==> src/rtl/fd_circle_fetch.sv <==
// fd_circle_fetch: scans interior points of a byte image and fetches
// each centre pixel plus its 16-pixel radius-3 circle as one beat.
module fd_circle_fetch #(
    parameter int WIDTH  = 256,
    parameter int HEIGHT = 128,
    parameter int BORDER = 3
) (
    input  logic         clock,
    input  logic         nReset,
    input  logic         start,
    output logic [14:0]  memAddr,
    input  logic [7:0]   memRdata,
    output logic         outValid,
    input  logic         outReady,
    output logic [14:0]  refAddr,
    output logic [7:0]   refPixel,
    output logic [127:0] adjPixel,
    output logic         busy,
    output logic         done
);

    typedef enum logic [2:0] {
        S_IDLE,
        S_FETCH,
        S_WAIT,
        S_PRESENT,
        S_DONE
    } state_t;

    localparam logic        EMPTY  = (WIDTH <= 2 * BORDER) ||
                                     (HEIGHT <= 2 * BORDER);
    localparam logic [14:0] XFIRST = 15'(BORDER);
    localparam logic [14:0] YFIRST = 15'(BORDER);
    localparam logic [14:0] XLAST  = 15'(WIDTH - 1 - BORDER);
    localparam logic [14:0] YLAST  = 15'(HEIGHT - 1 - BORDER);

    state_t         r_state;
    state_t         w_next;
    logic [4:0]     r_idx;
    logic [14:0]    r_x;
    logic [14:0]    r_y;
    logic [14:0]    r_memHold;
    logic [14:0]    r_refAddr;
    logic [7:0]     r_refPixel;
    logic [127:0]   r_adjPixel;

    logic [14:0]    w_base;
    logic [3:0]     w_ci;
    logic [3:0]     w_bi;
    logic [14:0]    w_addr;
    logic           w_last;

    // Address offset of circle point i relative to the centre, mod 2^15.
    function automatic logic [14:0] f_off(input logic [3:0] i);
        int dx;
        int dy;
        dx = 0;
        dy = 0;
        case (i)
            4'd0:    begin dx =  0; dy = -3; end
            4'd1:    begin dx =  1; dy = -3; end
            4'd2:    begin dx =  2; dy = -2; end
            4'd3:    begin dx =  3; dy = -1; end
            4'd4:    begin dx =  3; dy =  0; end
            4'd5:    begin dx =  3; dy =  1; end
            4'd6:    begin dx =  2; dy =  2; end
            4'd7:    begin dx =  1; dy =  3; end
            4'd8:    begin dx =  0; dy =  3; end
            4'd9:    begin dx = -1; dy =  3; end
            4'd10:   begin dx = -2; dy =  2; end
            4'd11:   begin dx = -3; dy =  1; end
            4'd12:   begin dx = -3; dy =  0; end
            4'd13:   begin dx = -3; dy = -1; end
            4'd14:   begin dx = -2; dy = -2; end
            default: begin dx = -1; dy = -3; end
        endcase
        return 15'(dy * WIDTH + dx);
    endfunction

    assign w_base = 15'(r_y * WIDTH) + r_x;
    // idx k>0 addresses circle point k-1; idx 16 wraps to point 15.
    assign w_ci   = r_idx[3:0] - 4'd1;
    // Byte slot for data arriving at idx k>=2 is k-2.
    assign w_bi   = r_idx[3:0] - 4'd2;
    assign w_addr = w_base +
                    ((r_idx == 5'd0) ? 15'd0 : f_off(w_ci));
    assign w_last = (r_x == XLAST) && (r_y == YLAST);

    assign memAddr  = (r_state == S_FETCH) ? w_addr : r_memHold;
    assign outValid = (r_state == S_PRESENT);
    assign busy     = (r_state == S_FETCH) ||
                      (r_state == S_WAIT)  ||
                      (r_state == S_PRESENT);
    assign done     = (r_state == S_DONE);
    assign refAddr  = r_refAddr;
    assign refPixel = r_refPixel;
    assign adjPixel = r_adjPixel;

    // State register.
    always_ff @(posedge clock or negedge nReset) begin
        if (!nReset) begin
            r_state <= S_IDLE;
        end else begin
            r_state <= w_next;
        end
    end

    // Next-state decode.
    always_comb begin
        w_next = r_state;
        unique case (r_state)
            S_IDLE: begin
                if (start) begin
                    w_next = EMPTY ? S_DONE : S_FETCH;
                end
            end
            S_FETCH: begin
                if (r_idx == 5'd16) begin
                    w_next = S_WAIT;
                end
            end
            S_WAIT: begin
                w_next = S_PRESENT;
            end
            S_PRESENT: begin
                if (outReady) begin
                    w_next = w_last ? S_DONE : S_FETCH;
                end
            end
            S_DONE: begin
                w_next = S_IDLE;
            end
            default: begin
                w_next = S_IDLE;
            end
        endcase
    end

    // Scan position, fetch index and captured pixel data.
    always_ff @(posedge clock or negedge nReset) begin
        if (!nReset) begin
            r_idx      <= 5'd0;
            r_x        <= 15'd0;
            r_y        <= 15'd0;
            r_memHold  <= 15'd0;
            r_refAddr  <= 15'd0;
            r_refPixel <= 8'd0;
            r_adjPixel <= 128'd0;
        end else begin
            unique case (r_state)
                S_IDLE: begin
                    if (start) begin
                        r_x   <= XFIRST;
                        r_y   <= YFIRST;
                        r_idx <= 5'd0;
                    end
                end
                S_FETCH: begin
                    r_memHold <= w_addr;
                    r_idx     <= r_idx + 5'd1;
                    if (r_idx == 5'd1) begin
                        r_refPixel <= memRdata;
                    end else if (r_idx != 5'd0) begin
                        r_adjPixel[{w_bi, 3'b000} +: 8] <= memRdata;
                    end
                end
                S_WAIT: begin
                    r_adjPixel[127:120] <= memRdata;
                    r_refAddr           <= w_base;
                end
                S_PRESENT: begin
                    if (outReady) begin
                        r_idx <= 5'd0;
                        if (!w_last) begin
                            if (r_x == XLAST) begin
                                r_x <= XFIRST;
                                r_y <= r_y + 15'd1;
                            end else begin
                                r_x <= r_x + 15'd1;
                            end
                        end
                    end
                end
                default: begin
                end
            endcase
        end
    end

endmodule

==> config.mk <==
export PLATFORM = asap7
export DESIGN_NAME = fd_circle_fetch
export DESIGN_NICKNAME = d
export VERILOG_FILES = /design/src/rtl/fd_circle_fetch.sv
export SDC_FILE = /design/constraint.sdc
export NUM_CORES = 1
export LEC_CHECK = 0
export ABC_CLOCK_PERIOD_IN_PS = 2600
export BUFFER_PORTS_ARGS = -buffer_cell BUFx3_ASAP7_75t_R
export CELL_PAD_IN_SITES_DETAIL_PLACEMENT = 0
export CELL_PAD_IN_SITES_GLOBAL_PLACEMENT = 1
export CORE_MARGIN = 1
export CORE_UTILIZATION = 44
export CORNER = WC
export DETAILED_ROUTE_END_ITERATION = 10
export PLACE_DENSITY_LB_ADDON = 0.1
export SETUP_SLACK_MARGIN = 30.0
export SYNTH_ARGS = -nofsm -noshare
export SYNTH_HDL_FRONTEND = slang
export SYNTH_SLANG_ARGS = --single-unit
==> constraint.sdc <==
# times in ps, capacitances in fF
create_clock -name clock -period 2600 [get_ports clock]
set_clock_uncertainty 5 [all_clocks]
set_input_delay 520 -clock clock [delete_from_list [all_inputs] [get_ports clock]]
set_output_delay 520 -clock clock [all_outputs]
set_load 5 [all_outputs]
# After elaboration in Yosys (flattened, before gate mapping)

Memory sizes are Yosys's and may differ from the RTL's.
Index checks and enable logic that the tools add are counted.

Memories kept: 1
Word-level logic and storage cells: 76
Memory bits (read-only): 1024
Register bits after elaboration: 204

Add/subtract/negate cells: 9
Bitwise operators: 1
Reduce and logical (&&, ||, !) cells: 16
Shift-type cells: 2
Mux-type cells: 23
Equal/unequal tests: 15

Memory list:

| memory          | words | width | rd ports | clocked after memory_dff | wr ports | RTL line | RTL |
|---|---|---|---|---|---|---|---|
| (no name shown) | 16    | 64    | 1        | 0                        | 0        | 59       | `case (i)` |

Operators by type and width:

| operator                                               | number |
|---|---|
| two-way mux 128 bit                                    | 2 |
| two-way mux 15 bit                                     | 9 |
| bitwise mux 128 bit                                    | 1 |
| variable shift 8 x 9 -> 128 bit (first input constant) | 1 |
| variable part select 8 x 9 -> 128 bit                  | 1 |
| case mux 15 bit (2 select lines)                       | 2 |
| adder 15 bit                                           | 3 |
| adder 15 x 1 -> 15 bit (second input constant)         | 2 |
| case mux 8 bit (2 select lines)                        | 1 |
| == test 15 x 7 -> 1 bit (second input constant)        | 1 |
| == test 15 x 8 -> 1 bit (second input constant)        | 1 |
| case mux 5 bit (3 select lines)                        | 1 |
| two-way mux 3 bit                                      | 4 |
| case mux 3 bit (4 select lines)                        | 1 |
| AND reduction 3 bit                                    | 4 |
| two-way mux 5 bit                                      | 2 |
| negation 7 -> 9 bit                                    | 1 |
| != test 2 x 1 -> 1 bit (second input constant)         | 4 |
| == test 3 x 2 -> 1 bit (second input constant)         | 2 |
| != test 2 bit (second input constant)                  | 3 |
| adder 5 x 1 -> 5 bit (second input constant)           | 1 |
| == test 5 x 1 -> 1 bit (second input constant)         | 1 |
| == test 5 bit (second input constant)                  | 1 |
| zero test 5 bit                                        | 1 |
| 14 further kinds                                       | 16 |

# Depth between registers and ports, before layout

Gate-level depths: netlist (run 1).

Depth in word-level cells: 7
Gate-level depth with buffers: 15

# Worst setup path after synthesis (run 1)

Ideal clock, no wire load.

Path kind: register to output
Start point: register r_y[0]
End point: output memAddr[13]
Slack: 1301.6 ps
Cell stages (with the launch flop): 14
Data required time: 2075.0 ps
Path buffers: 1
Arrival time: 773.4 ps
Path through: DFFASRHQNx1 BUFx2 OR2x2 MAJx2 MAJx2 MAJx2 MAJx2 INVx1 FAx1 XNOR2x2 NAND2x1 AO221x1 OA211x2 AND3x1

Cells in the longest elaborated chain, start to end: 3

Ends and longest elaborated chain:

| element                  | RTL line | RTL |
|---|---|---|
| start: declaration       | 41       | `logic [14:0] r_y;` |
| start signal: assignment | 177      | `r_y <= r_y + 15'd1;` |
| adder 15 bit             | 80       | `assign w_base = 15'(r_y * WIDTH) + r_x;` |
| adder 15 bit             | 85       | `assign w_addr = w_base +` |
| two-way mux 15 bit       | --       |  |
| end: declaration         | 11       | `output logic [14:0] memAddr,` |

Every way passes these cells.

# Worst setup path in the final report (run 1)

Start point: register r_idx[3]
End point: output memAddr[12]

Cells in the longest elaborated chain, start to end: 6
Elaborated cells on any way between the ends: 7
Classes of those cells: 3 x add/sub; 2 x mux; 1 x reduce/logical; 1 x memory

Ends and longest elaborated chain:

| element                   | RTL line | RTL |
|---|---|---|
| start: declaration        | 39       | `logic [4:0] r_idx;` |
| start signal: assignment  | 160      | `r_idx <= r_idx + 5'd1;` |
| subtractor 4 x 1 -> 4 bit | 82       | `assign w_ci = r_idx[3:0] - 4'd1;` |
| memory read (16 x 64 bit) | --       |  |
| adder 15 bit              | 77       | `return 15'(dy * WIDTH + dx);` |
| two-way mux 15 bit *      | 86       | `((r_idx == 5'd0) ? 15'd0 : f_off(w_ci));` |
| adder 15 bit *            | 85       |  |
| two-way mux 15 bit *      | --       |  |

Mark *: on every way between the ends. The rest lies on a longest branch, timed or not.

==> out/results.ini, run 1 <==
[run_status]
status = complete, no violations

[logic_synthesis]
synth_xor_area_share_pct = 3.85
synthCells = 1143
yosys.area.top_type = DFFASRHQNx1
yosys_warnings = 1
yosysSeqAreaShare_pct = 48.9
avgSynthCellArea_sq_um = 0.138
synthAdderAreaFrac_pct = 1.18
synth-compound-area-share_pct = 14.8
synth_area_leaders = DFFASRHQNx1 49%, AO21x1 7.1%, NOR2x1 6.5%
synth_comb_area_leader = simple AND/OR/NAND/NOR gates
synth_top_area_share_pct = 48.9
synth_area_sq_um = 158
yosys.area_share.simple_pct = 22.3
synth_cell_types = 37
synth_seq_cells = 204

[worst_setup_path]
setup.worst_path.start_class = flip-flop
ff2ff_setup_slack_ps = 1728
crit_required_ps = 2075
path_class = reg2out
crit_end = memAddr[12]
r2r-end = r_memHold[10]
crit_fanout = 23
startpoint = r_idx[3]
worstPathArrival_ps = 1033
r2r-start = r_idx[3]
rr_worst_depth = 14
crit_path_end_kind = output port

[power]
p_switching_mw = 0.232
pwr-share-clk_pct = 11.5
p_sw_share_pct = 43.7
power_frac_seq_pct = 26.5
comb_power_share_pct = 61.9
leakage_nw = 1890
peakVddDrop_mv = 1.01
power.density_mw_per_mm2 = 2820
p_int_mw = 0.297

[sta]
tightestPinTransition_ps = 262
whs_ps = 75.7
period_needed_ps = 1558
setup_viol = 0
max_clock_freq_mhz = 642
slew_headroom_pct = 18.1
fin_setup_tns_ps = 0
finalCritPeriodShare_pct = 59.9
drv_slew = 0
hold_violations = 0
rsz0062_at_grt = false

[cts]
htreeDepth = 1
cts_tree = done
cts_inserted_buffers = 26
cts_setup_buffers = 0
cts_max_path_buffers = 3
cts_hold_buf = 0
clock-sinks = 204
clk_latency_ps = 143
clkTransAtPathRegs_ps = 23
cts-resized-gates = 0
root_buffer = BUFx4

[detailed_routing]
drtPass1Iterations = 3
wirelength_microns = 3440
ant_nets = 0
wl_m2_microns = 1390
wl_m3_microns = 1640
avgRoutedWirePerCell_microns = 2.10
num_vias = 10800
vias_per_cell = 6.60
drc = 0
first_iter_violations = 199
top_layer_used = M5
wl_m4_microns = 301

[final_layout]
drive_above_1_share_pct = 27.6
n_antenna_cell = 0
nets = 1500
num-fill-cells = 1959
syn_to_final_growth_pct = 19.0

[place]
place_congestion = 0.570
portBuffers = 180
dp_hpwl_microns = 2450

[run]
timing.max_cap.violations = 0

[floorplan]
die_h_microns = 21.0
die_w_microns = 21.0
ioPinCount = 181
fp-row-count = 69
initial_core_util_pct = 44.9
core-area_sq_um = 352
dieArea_sq_um = 439

[global_route]
overflow = 0
grt_pass1_wl_microns = 5260
grt_pass1_vias = 9725
grt_usage_pct = 9.27
grt_max_degree = 81

[hold_path]
hp-class = reg2reg

[synth_stat cells (all sizes together)]
cell type    n
XOR2        11
OA31         4
OR4         11
OA22         1
NOR2       117
OR5          7
AO31         1
AO21       129
AND3        46
FA           4
OR2         16
AND4        21
OA21        58
AOI211       2
AO32         2
TIEHI        1
MAJ          8
NAND2       75
INV        193
AOI22        3
AO221        4
OAI21       19
NOR3         4
XNOR2       27
DFFASRHQN  204
NAND3        5
BUF         77
AOI21        4
AND5         3
AND2        52
OR3         29
OA211        4
AO22         1
[worst max-delay path, stage by stage (launching register included)]
cell	delay, ps
DFFASRHQNx1	84
BUFx2	79
INVx1	99
AND3x1	59
NOR3x1	32
INVx1	44
FAx1	68
OR4x1	76
OR3x1	47
AO221x1	55
NOR3x1	28
OAI21x1	36
AO21x1	45
AO21x1	32
OA211x2	58
BUFx3	40
[worst min-delay path by stage]
stage | start | endpoint | cells past startpoint
3_5_place_dp | r_memHold[0] | r_memHold[0] | 1
2_1_floorplan | adjPixel[85] | adjPixel[85] | 1
3_3_place_gp | r_memHold[1] | r_memHold[1] | 1
6_report | r_memHold[0] | r_memHold[0] | 1
4_1_cts | r_memHold[0] | r_memHold[0] | 1
5_1_grt | r_memHold[0] | r_memHold[0] | 1
[cell usage in the layout, fill, tap and decap left out, drive strengths merged]
cell and n:
NOR2 117, NAND3 5, AO21 129, NOR3 4
AO221 4, AOI21 4, TIEHI 204, AND4 21
OAI21 19, OR3 29, AND3 46, OA211 4
AND5 3, XNOR2 27, OA22 1, OR4 11
XOR2 11, AOI211 2, INV 193, OA31 4
NAND2 75, DFFASRHQN 204, BUF 232, OA21 58
AO22 1, OR5 7, AO32 2, OR2 16
AOI22 3, MAJ 8, AO31 1, FA 4
AND2 52
[metrics by stage]
stage / setup WS, ps / cells / instance area (sq um) / util, % / power [mW]
final: 1042 / 1639 / 188 / 53.5 / 0.531
after floorplan: 1302 / 1346 / 167 / - / 0.406
after CTS: 1041 / 1639 / 188 / 53.5 / 0.535
after global placement: 1214 / 1594 / 182 / 51.6 / 0.472
after detailed placement: 1199 / 1594 / 182 / 51.6 / 0.473
after global routing: 996 / 1639 / 188 / 53.5 / 0.552
[power groups by stage]
stage          clock network, mW  logic (mW)  registers [mW]
2_1_floorplan                  0       0.271           0.134
3_3_place_gp                   0       0.330           0.142
3_5_place_dp                   0       0.331           0.142
4_1_cts                   0.0625       0.332           0.141
5_1_grt                   0.0652       0.344           0.143
6_report                  0.0613       0.329           0.141
[area by class of cell]
| class | instances | area [sq um] | share of cell area, % |
|---|---|---|---|
| timing repair buffer | 187 | 16.4 | 8.73 |
| tie | 204 | 8.92 | 4.74 |
| multi-input combinational | 668 | 66.6 | 35.4 |
| sequential | 204 | 77.3 | 41.1 |
| clock buffer | 45 | 6.49 | 3.45 |
| inverter | 193 | 8.47 | 4.50 |
| tap | 138 | 4.02 | 2.14 |
[flip-flops by register name, indices dropped and copies added, names as in the netlist]
register and cells:
adjPixel 128, r_idx 5, r_memHold 15, r_state 3, r_x 15, r_y 15, refAddr 15, refPixel 8
[kinds of logic after synthesis]
logic type,Yosys count
adder cells (fa/ha/maj),12
flip-flops,204
other,1
AND/OR/NAND/NOR,386
buffers and inverters,270
XOR/XNOR,38
AO/OA/AOI/OAI,232
[per-layer routing]
metal / track usage [%] / up-vias
M7: 0 / -
M6: 0 / 0
M5: 1.84 / 0
M4: 2.49 / 143
M3: 18.4 / 547
M2: 22.6 / 6036
M1: - / 4090
No activity file was read; power rests on OpenSTA's default activity.
==> run 2, diff against run 1 <==
ABC_AREA = 1   (was not set)
ABC_CLOCK_PERIOD_IN_PS = 1410   (was 2600)
CORE_UTILIZATION = 42   (was 44)
clock period = 1410 ps   (was 2600 ps; I/O delays follow)
==> out/results.ini, run 2 <==
[worst_setup_path]
cp.depth = 15  ; unchanged
crit_path_end_kind = output port
setup.worst_path.start_class = flip-flop
rr_worst_depth = 10  ; -4
path_class = reg2out
cp_cell_sequence = INVx1, XOR2x2, NOR2x1, OAI21x1, INVx1, FAx1, INVx1, NAND3x1, OAI21x1, AND2x2, NAND2x1, AOI21x1, OAI21x1, OAI21x1, BUFx3
path_delay_family = buffers and inverters
crit_buf_inv = 4  ; unchanged
cpPeakStageDelay_ps = 170  ; +71 ps
worstPathArrival_ps = 1003  ; -30 ps
crit_fanout = 15  ; -35%
crit_top_cell = OAI21x1
cpMaxStageDelayCell = DFFASRHQNx1
crit_required_ps = 1123  ; -952 ps

[logic_synthesis]
synthCells = 1217  ; +6.5%
synth_top_area_share_pct = 47.4  ; -1.5 points
synth-main-ff-cell = DFFASRHQNx1
synth_area_leaders = DFFASRHQNx1 47%, AO21x1 9.6%, NOR2x1 9.5%
synth_area_sq_um = 163  ; +3.1%
async_flop_share_pct = 100  ; unchanged
yosys.area.top_type = DFFASRHQNx1
synth_cell_types = 42  ; +14%
synth_seq_cells = 204  ; unchanged
yosys_warnings = 1  ; unchanged
yosysSeqAreaShare_pct = 47.4  ; -1.5 points
avgSynthCellArea_sq_um = 0.134  ; -3.1%
synth_commonest_cells = 243 x INVx1, 204 x DFFASRHQNx1, 179 x AO21x1
yosysMostFrequentCell = INVx1

[final_layout]
fin_util_pct = 51.0  ; -2.5 points
largest_reg_flops = 128  ; unchanged
n_antenna_cell = 0  ; unchanged
nets = 1591  ; +6.1%
layout.cells.most_common = INVx1
fin_cells = 1740  ; +6.2%
layout_common_cells = 243 x INVx1, 204 x DFFASRHQNx1, 204 x TIEHIx1, 180 x BUFx3, 179 x AO21x1
num-fill-cells = 2112  ; +7.8%
multi_input_area_sq_um = 69.4  ; +4.2%
syn_to_final_growth_pct = 19.5
drive_above_1_share_pct = 21.2  ; -6.5 points
regArea_sq_um = 77.3  ; unchanged

[power]
power.density_mw_per_mm2 = 3530  ; +25%
power_mw = 0.688  ; +29%
peakVddDrop_mv = 1.35  ; +33%
leakage_nw = 2170  ; +15%
p_switching_mw = 0.317  ; +36%
power_frac_seq_pct = 24.9  ; -1.6 points
pwr-share-clk_pct = 18.1  ; +6.6 points
comb_power_share_pct = 57.0  ; -4.9 points
p_sw_share_pct = 46.0  ; +2.4 points
p_int_mw = 0.369  ; +24%

[cts]
cts_tree = done
root_buffer = BUFx4
cts_setup_buffers = 0  ; unchanged
htreeDepth = 1  ; unchanged
clock-sinks = 204  ; unchanged
cts_max_path_buffers = 3  ; unchanged
clkTransAtPathRegs_ps = 23  ; about the same
cts-resized-gates = 0  ; unchanged
cts_hold_buf = 0  ; unchanged
clk_latency_ps = 147  ; +4 ps
cts_inserted_buffers = 27  ; +3.8%

[sta]
hold_violations = 0  ; unchanged
rsz0062_at_grt = false
whs_ps = 73.0  ; -2.61 ps
drv_slew = 0  ; unchanged
setup_viol = 0  ; unchanged
tightestPinTransition_ps = 253  ; -9.45 ps
fin_setup_tns_ps = 0  ; unchanged
max_clock_freq_mhz = 775
finalCritPeriodShare_pct = 91.5
period_needed_ps = 1290
slew_headroom_pct = 21.1  ; +3.0 points

[floorplan]
dieArea_sq_um = 471  ; +7.3%
fp-row-count = 72  ; +4.3%
die_h_microns = 21.7  ; +3.6%
initial_core_util_pct = 42.7  ; -2.2 points
ioPinCount = 181  ; unchanged
core-area_sq_um = 382  ; +8.5%
die_w_microns = 21.7  ; +3.6%

[run]
timing.max_cap.violations = 0  ; unchanged

[global_route]
grt_pass1_vias = 10100  ; +4.3%
grt_max_degree = 86  ; +6.2%
overflow = 0  ; unchanged
grt_usage_pct = 9.47  ; +0.20 points
grt_pass1_wl_microns = 5750  ; +9.4%

[detailed_routing]
drc = 0  ; unchanged
ant_nets = 0  ; unchanged
vias_per_cell = 6.50  ; -1.4%
drtPass1Iterations = 3  ; unchanged
wirelength_microns = 3740  ; +8.8%
first_iter_violations = 212  ; +6.5%
num_vias = 11300  ; +4.6%
avgRoutedWirePerCell_microns = 2.15  ; +2.5%

[place]
portBuffers = 180  ; unchanged
place_congestion = 0.569  ; -0.11%
post-place-cells = 1690  ; +6.0%
dp_hpwl_microns = 2790  ; +14%

[hold_path]
hp-class = reg2reg
whs_path_depth = 1  ; unchanged

[run_status]
status = complete, no violations

## run 2: kinds of logic after synthesis
kind of cell	Yosys count	share of synthesized area [%]
simple gates	380	21.8
buf+inv	313	9.99
compound gates	287	17.5
flops	204	47.4
xor+xnor	26	2.57
fa+ha+maj	6	0.662
other cells	1	0.0268
## run 2: area by class of cell
type                       count  area share (%)
sequential                   204            39.7
multi-input combinational    699            35.6
timing repair buffer         188            8.45
inverter                     251            5.74
tie                          204            4.58
clock buffer                  46            3.61
tap                          144            2.15
clock inverter                 4           0.180
## run 2: per-stage QoR
stage | worst slack, ps | area (sq um)
detailed placement | 286 | 188
CTS | 120 | 195
global placement | 296 | 188
global route | 69.3 | 195
floorplan | 432 | 172
finish | 120 | 195
## run 2: power by group through the flow
| stage | Sequential [mW] | Clock, mW | Combinational [mW] |
|---|---|---|---|
| 2_1_floorplan | 0.165 | 0 | 0.320 |
| 3_3_place_gp | 0.173 | 0 | 0.394 |
| 3_5_place_dp | 0.173 | 0 | 0.394 |
| 4_1_cts | 0.171 | 0.126 | 0.396 |
| 5_1_grt | 0.173 | 0.132 | 0.412 |
| 6_report | 0.171 | 0.124 | 0.392 |
## run 2: per-layer routing
metal / global-route usage [%] / vias to the layer above / routed length [microns]
M1: - / 4299 / -
M5: 2.30 / 0 / 123
M6: 0 / 0 / 0
M4: 1.94 / 146 / 257
M3: 19.7 / 547 / 1880
M7: 0 / - / 0
M2: 22.2 / 6325 / 1480
## run 2: worst register-to-register path, stage by stage (launching register included)
cell and delay, ps:
DFFASRHQNx1 80, BUFx2 74, AND3x1 56, BUFx2 98
INVx2 87, AO21x1 61, NOR2x1 19, BUFx2 97
AND3x1 152, AND3x1 69, AO21x1 26
## run 2: worst paths after layout
check,start,end,slack (ps)
worst max-delay path,r_idx[3],memAddr[12],120
worst min-delay path,r_memHold[2],r_memHold[2],73
worst max register to register,r_state[2],adjPixel[31],550
worst min register to register,r_memHold[2],r_memHold[2],73
max in group asynchronous,nReset,adjPixel[16],1009
min in group asynchronous,nReset,r_y[9],151
